--- src/rtl/sgd_dispatch_b_if.sv ---
// sgd_dispatch_b_if: HBM label-beat stream in, bank-word write stream out.
interface sgd_dispatch_b_if #(
   parameter int NUM_OF_BANKS = 8,
   parameter int IN_WIDTH     = 512
);
   logic [IN_WIDTH-1:0]         hbm_b_data;
   logic                        hbm_b_valid;
   logic                        hbm_b_ready;
   logic [32*NUM_OF_BANKS-1:0]  dispatch_axb_b_data;
   logic                        dispatch_axb_b_wr_en;
   logic                        dispatch_axb_b_almost_full;
   modport master (
      output hbm_b_data, hbm_b_valid, dispatch_axb_b_almost_full,
      input  hbm_b_ready, dispatch_axb_b_data, dispatch_axb_b_wr_en
   );
   modport slave (
      input  hbm_b_data, hbm_b_valid, dispatch_axb_b_almost_full,
      output hbm_b_ready, dispatch_axb_b_data, dispatch_axb_b_wr_en
   );
endinterface

--- src/rtl/sgd_dispatch_b.sv ---
// sgd_dispatch_b: splits 512-bit label beats into two bank words per beat, zero-pads each epoch tail.
module sgd_dispatch_b #(
   parameter int NUM_OF_BANKS = 8,
   parameter int IN_WIDTH     = 512
) (
   input  logic                 hbm_clk,
   input  logic                 rst,
   input  logic                 start,
   input  logic [31:0]          number_of_samples,
   input  logic [31:0]          number_of_epochs,
   sgd_dispatch_b_if.slave      bif,
   output logic                 busy,
   output logic                 done,
   output logic [31:0]          b_out_cnt
);
   localparam int W  = 32*NUM_OF_BANKS;
   localparam int LB = $clog2(NUM_OF_BANKS);
   typedef enum logic [1:0] {IDLE, RUN, DONE} state_t;
   state_t state, state_nx;
   logic [31:0] n_r, e_r, ow_r, ib_r, word_cnt, beat_cnt, epoch_cnt;
   logic [IN_WIDTH-1:0] hold_d;
   logic hold_v, sel, wr_en_r;
   logic [W-1:0] half, word, out_d;
   logic [63:0] base;
   logic run, emit, hold_last, ep_end, last_ep, frees, ready, acc;
   assign run       = state == RUN;
   assign emit      = run & hold_v & !bif.dispatch_axb_b_almost_full;
   assign hold_last = sel | (word_cnt == ow_r - 32'd1);
   assign ep_end    = emit & (word_cnt == ow_r - 32'd1);
   assign last_ep   = epoch_cnt == e_r - 32'd1;
   assign frees     = emit & hold_last;
   // The final word of an epoch may free the hold for the next epoch's first beat in the same cycle.
   assign ready     = run & (!hold_v | frees) & ((beat_cnt < ib_r) | (ep_end & !last_ep));
   assign acc       = ready & bif.hbm_b_valid;
   assign half      = sel ? hold_d[IN_WIDTH-1:W] : hold_d[W-1:0];
   assign base      = 64'(word_cnt) * 64'(NUM_OF_BANKS);
   always_comb begin
      word = '0;
      for (int j = 0; j < NUM_OF_BANKS; j++)
         word[32*j +: 32] = (base + 64'(j)) < {32'd0, n_r} ? half[32*j +: 32] : 32'd0;
   end
   always_comb begin
      state_nx = state;
      state_nx = state == IDLE ? (start ? ((number_of_samples == 32'd0 || number_of_epochs == 32'd0) ? DONE : RUN) : IDLE)
               : state == RUN  ? ((ep_end & last_ep) ? DONE : RUN)
               : IDLE;
   end
   always_ff @(posedge hbm_clk or posedge rst) begin
      if (rst) begin
         state     <= IDLE;
         n_r       <= '0;
         e_r       <= '0;
         ow_r      <= '0;
         ib_r      <= '0;
         word_cnt  <= '0;
         beat_cnt  <= '0;
         epoch_cnt <= '0;
         hold_d    <= '0;
         hold_v    <= 1'b0;
         sel       <= 1'b0;
         wr_en_r   <= 1'b0;
         out_d     <= '0;
         b_out_cnt <= '0;
      end else begin
         state   <= state_nx;
         wr_en_r <= emit;
         if (emit) out_d <= word;
         if (acc) hold_d <= bif.hbm_b_data;
         if (state == IDLE && start) begin
            n_r       <= number_of_samples;
            e_r       <= number_of_epochs;
            ow_r      <= 32'(({1'b0, number_of_samples} + 33'(NUM_OF_BANKS - 1)) >> LB);
            ib_r      <= 32'(({1'b0, number_of_samples} + 33'(2*NUM_OF_BANKS - 1)) >> (LB + 1));
            word_cnt  <= '0;
            beat_cnt  <= '0;
            epoch_cnt <= '0;
            hold_v    <= 1'b0;
            sel       <= 1'b0;
            b_out_cnt <= '0;
         end else begin
            hold_v    <= acc | (hold_v & !frees);
            sel       <= !(acc | frees) & (sel | emit);
            word_cnt  <= ep_end ? 32'd0 : word_cnt + 32'(emit);
            beat_cnt  <= ep_end ? 32'(acc) : beat_cnt + 32'(acc);
            epoch_cnt <= epoch_cnt + 32'(ep_end);
            b_out_cnt <= b_out_cnt + 32'(emit);
         end
      end
   end
   assign bif.hbm_b_ready          = ready;
   assign bif.dispatch_axb_b_data  = out_d;
   assign bif.dispatch_axb_b_wr_en = wr_en_r;
   assign busy = state != IDLE;
   assign done = state == DONE;
endmodule

--- src/flat_wrapper.sv ---
// flat-port wrapper written by rule: the top's interface ports become plain ports
module sgd_dispatch_b_flat 
#(
   parameter int NUM_OF_BANKS = 8,
   parameter int IN_WIDTH     = 512
)
  (hbm_clk, rst, start, number_of_samples, number_of_epochs, busy, done, b_out_cnt, bif_hbm_b_data, bif_hbm_b_valid, bif_dispatch_axb_b_almost_full, bif_hbm_b_ready, bif_dispatch_axb_b_data, bif_dispatch_axb_b_wr_en);
  sgd_dispatch_b_if #(.NUM_OF_BANKS(NUM_OF_BANKS), .IN_WIDTH(IN_WIDTH)) bif_i ();
  input  logic hbm_clk;
  input  logic rst;
  input  logic start;
  input  logic [31:0] number_of_samples;
  input  logic [31:0] number_of_epochs;
  output logic busy;
  output logic done;
  output logic [31:0] b_out_cnt;
  input wire logic [$bits(bif_i.hbm_b_data)-1:0] bif_hbm_b_data;
  input wire logic [$bits(bif_i.hbm_b_valid)-1:0] bif_hbm_b_valid;
  input wire logic [$bits(bif_i.dispatch_axb_b_almost_full)-1:0] bif_dispatch_axb_b_almost_full;
  output wire logic [$bits(bif_i.hbm_b_ready)-1:0] bif_hbm_b_ready;
  output wire logic [$bits(bif_i.dispatch_axb_b_data)-1:0] bif_dispatch_axb_b_data;
  output wire logic [$bits(bif_i.dispatch_axb_b_wr_en)-1:0] bif_dispatch_axb_b_wr_en;
  assign bif_i.hbm_b_data = bif_hbm_b_data;
  assign bif_i.hbm_b_valid = bif_hbm_b_valid;
  assign bif_i.dispatch_axb_b_almost_full = bif_dispatch_axb_b_almost_full;
  assign bif_hbm_b_ready = bif_i.hbm_b_ready;
  assign bif_dispatch_axb_b_data = bif_i.dispatch_axb_b_data;
  assign bif_dispatch_axb_b_wr_en = bif_i.dispatch_axb_b_wr_en;
  sgd_dispatch_b #(.NUM_OF_BANKS(NUM_OF_BANKS), .IN_WIDTH(IN_WIDTH)) u_core (.hbm_clk(hbm_clk), .rst(rst), .start(start), .number_of_samples(number_of_samples), .number_of_epochs(number_of_epochs), .bif(bif_i), .busy(busy), .done(done), .b_out_cnt(b_out_cnt));
endmodule
--- config.mk ---
export PLATFORM = asap7
export DESIGN_NAME = sgd_dispatch_b_flat
export DESIGN_NICKNAME = d
export VERILOG_FILES = /design/src/rtl/sgd_dispatch_b_if.sv /design/src/rtl/sgd_dispatch_b.sv /design/src/flat_wrapper.sv
export SDC_FILE = /design/constraint.sdc
export NUM_CORES = 2
export LEC_CHECK = 0
export ABC_AREA = 0
export BUFFER_PORTS_ARGS = -buffer_cell BUFx3_ASAP7_75t_R
export CORE_MARGIN = 1
export CORE_UTILIZATION = 58
export CORNER = TC
export DETAILED_ROUTE_END_ITERATION = 12
export PLACE_DENSITY = 0.8
export REMOVE_ABC_BUFFERS = 1
export SETUP_SLACK_MARGIN = 30.0
export SLEW_MARGIN = 0
export SYNTH_ARGS = -nofsm -noshare
export SYNTH_HDL_FRONTEND = slang
export SYNTH_SLANG_ARGS = --single-unit
export TNS_END_PERCENT = 10
--- constraint.sdc ---
# times in ps, capacitances in fF
create_clock -name hbm_clk -period 4230 [get_ports hbm_clk]
set_clock_uncertainty 15 [all_clocks]
set_input_delay 211.5 -clock hbm_clk [delete_from_list [all_inputs] [get_ports hbm_clk]]
set_output_delay 211.5 -clock hbm_clk [all_outputs]
set_load 3 [all_outputs]
==> out/results.ini <==
[cts]
clock_latency_ps=116
clockRootBuffer=BUFx8
clockBufferDepth=3
postCtsHoldBufs=0
numClockSinks=1024
cts_made_buffers=54
cts_resized=0
cts_setup_buffers=0
tritoncts=done
clkTransAtPathRegs_ps=18
htreeDepth=2

[status]
violations=slew limit
outcome=finished, violations left

[setup_path]
r2r-end=u_core.hold_d[491]$_DFFE_PP0P_
worst_setup_path_end_kind=register
critPathLaunch=u_core.e_r[0]$_DFFE_PP0P_
path_class=register to register
crit_end=u_core.hold_d[491]$_DFFE_PP0P_
crit_required_ps=4302
cp-start-kind=register
r2r_setup_slack_ps=3077
timing.rr.start=u_core.e_r[0]$_DFFE_PP0P_
r2r_cells=14
arrival_ps=1225
cp_max_fo=122

[cells_and_area]
antenna_cells=0
multi_input_area_um2=331.7
fillers=6532
regArea_um2=388.2
finalNetCount=7219
layout_common_cells=1,024 x DFFASRHQNx1, 1,024 x TIEHIx1, 900 x BUFx3
drive_gt1_frac=0.3498
finalCoreUtilization=0.6910
syn_to_final_growth_pct=17.76
finalNonFillerCells=7014

[timing]
fin_crit_sh=0.2725
worst_pin_slew_ps=341.9
setup-violations-final=0
clock.fmax_mhz=867.6
period_minus_slack_ps=1153
hold_ws_ps=40.46
grt_setup_unrepaired=no
relSlewSlack=-0.06836
finalHoldViolCount=0
slew_violations=145

[global_routing]
first_global_vias=47250
grt_max_degree=130
gr-total-overflow=0
grt_usage=0.1526
grt_pass1_wl_um=28350

[route]
first_pass_iters=6
vias_per_cell=7.708
ant_nets=0
vias=54070
drcViolationCount=0
drt_iter0_drc=1434
wl_per_cell_um=2.729
routed_wl_um=19140

[floorplanning]
ioPinCount=873
start_util=0.5867
dieArea_mm2=0.001463
dieHeight_um=38.25
fp.dieW_um=38.25
core_mm2=0.001299
fp-row-count=133

[min_path]
whs_path_depth=1
worstHoldPathType=register to register

[place]
gp_congestion=0.6140
dpl.hpwl_um=14050
dp_cells=6914
portBuffers=872

[pwr]
peakVddDrop_uv=761.4
cellLeakagePower_nw=622.9
powerDensity_mw_per_mm2=1477
finalPower_mw=1.326

[logic_synthesis]
synth.avg_cell_area_um2=0.1530
yosysSeqAreaShare=0.5092
ys_types=39
synthesis.instances=4983
ys_ff_latch=1024
netlist_area_um2=762.3
yosys_warnings=1

[job]
maxCapViolations=0

state kept, by name (all words and copies together), names as in the netlist, 30 cells and up:
| name | count |
|---|---|
| u_core.b_out_cnt | 32 |
| u_core.beat_cnt | 32 |
| u_core.bif.dispatch_axb_b_data | 256 |
| u_core.e_r | 32 |
| u_core.epoch_cnt | 32 |
| u_core.hold_d | 512 |
| u_core.n_r | 32 |
| u_core.ow_r | 30 |
| u_core.word_cnt | 32 |
through the flow:
stage / setup WS [ps] / cell area (um2) / TNS, ps
3_5_place_dp: 3119 / 873.3 / 0
5_1_grt: 3088 / 897.7 / 0
3_3_place_gp: 3126 / 873.3 / 0
4_1_cts: 3178 / 897.3 / 0
2_1_floorplan: -1877 / 782.2 / -883912
6_report: 3077 / 897.7 / 0
worst min-delay path by stage:
stage | start | to | slack [ps]
after floorplan | u_core.bif.dispatch_axb_b_data[100]$_DFFE_PP0P_ | u_core.bif.dispatch_axb_b_data[100]$_DFFE_PP0P_ | 40
final | u_core.bif.dispatch_axb_b_data[237]$_DFFE_PP0P_ | u_core.bif.dispatch_axb_b_data[237]$_DFFE_PP0P_ | 40
after global routing | u_core.bif.dispatch_axb_b_data[48]$_DFFE_PP0P_ | u_core.bif.dispatch_axb_b_data[48]$_DFFE_PP0P_ | 42
after detailed placement | u_core.bif.dispatch_axb_b_data[251]$_DFFE_PP0P_ | u_core.bif.dispatch_axb_b_data[251]$_DFFE_PP0P_ | 41
after CTS | u_core.bif.dispatch_axb_b_data[251]$_DFFE_PP0P_ | u_core.bif.dispatch_axb_b_data[251]$_DFFE_PP0P_ | 41
after global placement | u_core.bif.dispatch_axb_b_data[251]$_DFFE_PP0P_ | u_core.bif.dispatch_axb_b_data[251]$_DFFE_PP0P_ | 41
cells by family (layout without fill, tap and decap cells):
family	Yosys count	in the layout	synth area share
AO/OA/AOI/OAI	1384	1384	0.1979
adder cells (fa/ha/maj)	18	18	0.003098
other	1	1024	0.00005738
flip-flops	1024	1024	0.5092
buffers and inverters	742	1417	0.05568
AND/OR/NAND/NOR	1616	1616	0.1924
XOR/XNOR	198	198	0.04168
power by group:
group          switching, mW  internal (mW)
sequential            0.0985          0.449
combinational          0.274          0.295
clock                  0.104          0.104
routing by layer:
layer	wire length, um	global-route usage
M7	0	0
M4	3185	0.06638
M5	961	0.04388
M6	2	0
M2	5918	0.3498
M3	9075	0.2975
critical path, cell delays in order, from the launching register on:
cell and delay [ps]:
DFFASRHQNx1 83, AND5x1 91, AND5x1 100, AND5x1 55, XNOR2x2 38, OR5x1 37, OR4x1 46, AND2x2 27
AOI21x1 14, OR3x2 23, BUFx10 38, BUFx3 101, BUFx6f 72, BUFx3 127, OA21x2 52
Yosys cell counts (all sizes together):
cell | count | area share
DFFASRHQN | 1024 | 0.51
NAND2 | 685 | 0.079
OA21 | 650 | 0.087
INV | 401 | 0.023
AND2 | 344 | 0.039
BUF | 341 | 0.033
AO21 | 308 | 0.035
OAI22 | 196 | 0.037
OR3 | 161 | 0.018
XNOR2 | 126 | 0.027
AND3 | 119 | 0.014
OAI21 | 119 | 0.018
XOR2 | 72 | 0.015
AND4 | 62 | 0.0083
OR2 | 58 | 0.0067
OR4 | 50 | 0.0067
OR5 | 45 | 0.0069
NOR2 | 38 | 0.0044
AND5 | 36 | 0.0055
AOI21 | 30 | 0.0046
OA211 | 27 | 0.0041
MAJ | 18 | 0.0031
NAND3 | 12 | 0.0025
AO22 | 11 | 0.0019
AO32 | 7 | 0.0011
AO221 | 6 | 0.0011
AOI22 | 6 | 0.0011
NOR3 | 6 | 0.0013
OA22 | 6 | 0.0011
AO31 | 5 | 0.0015
AOI211 | 5 | 0.0011
OA222 | 3 | 0.00069
AO222 | 2 | 0.00046
AO211 | 1 | 0.00031
AOI221 | 1 | 0.00027
OA31 | 1 | 0.00029
TIEHI | 1 | 0.000057
cell type report:
type,instances,area share
Multi-Input combinational cell,3216,0.3695
Sequential cell,1024,0.4324
Clock buffer,76,0.02246
Tap cell,333,0.01082
Inverter,401,0.01968
Clock inverter,23,0.004239
Tie cell,1024,0.04989
Timing Repair Buffer,917,0.09098
Note: power is estimated with default switching activity, not from simulation.
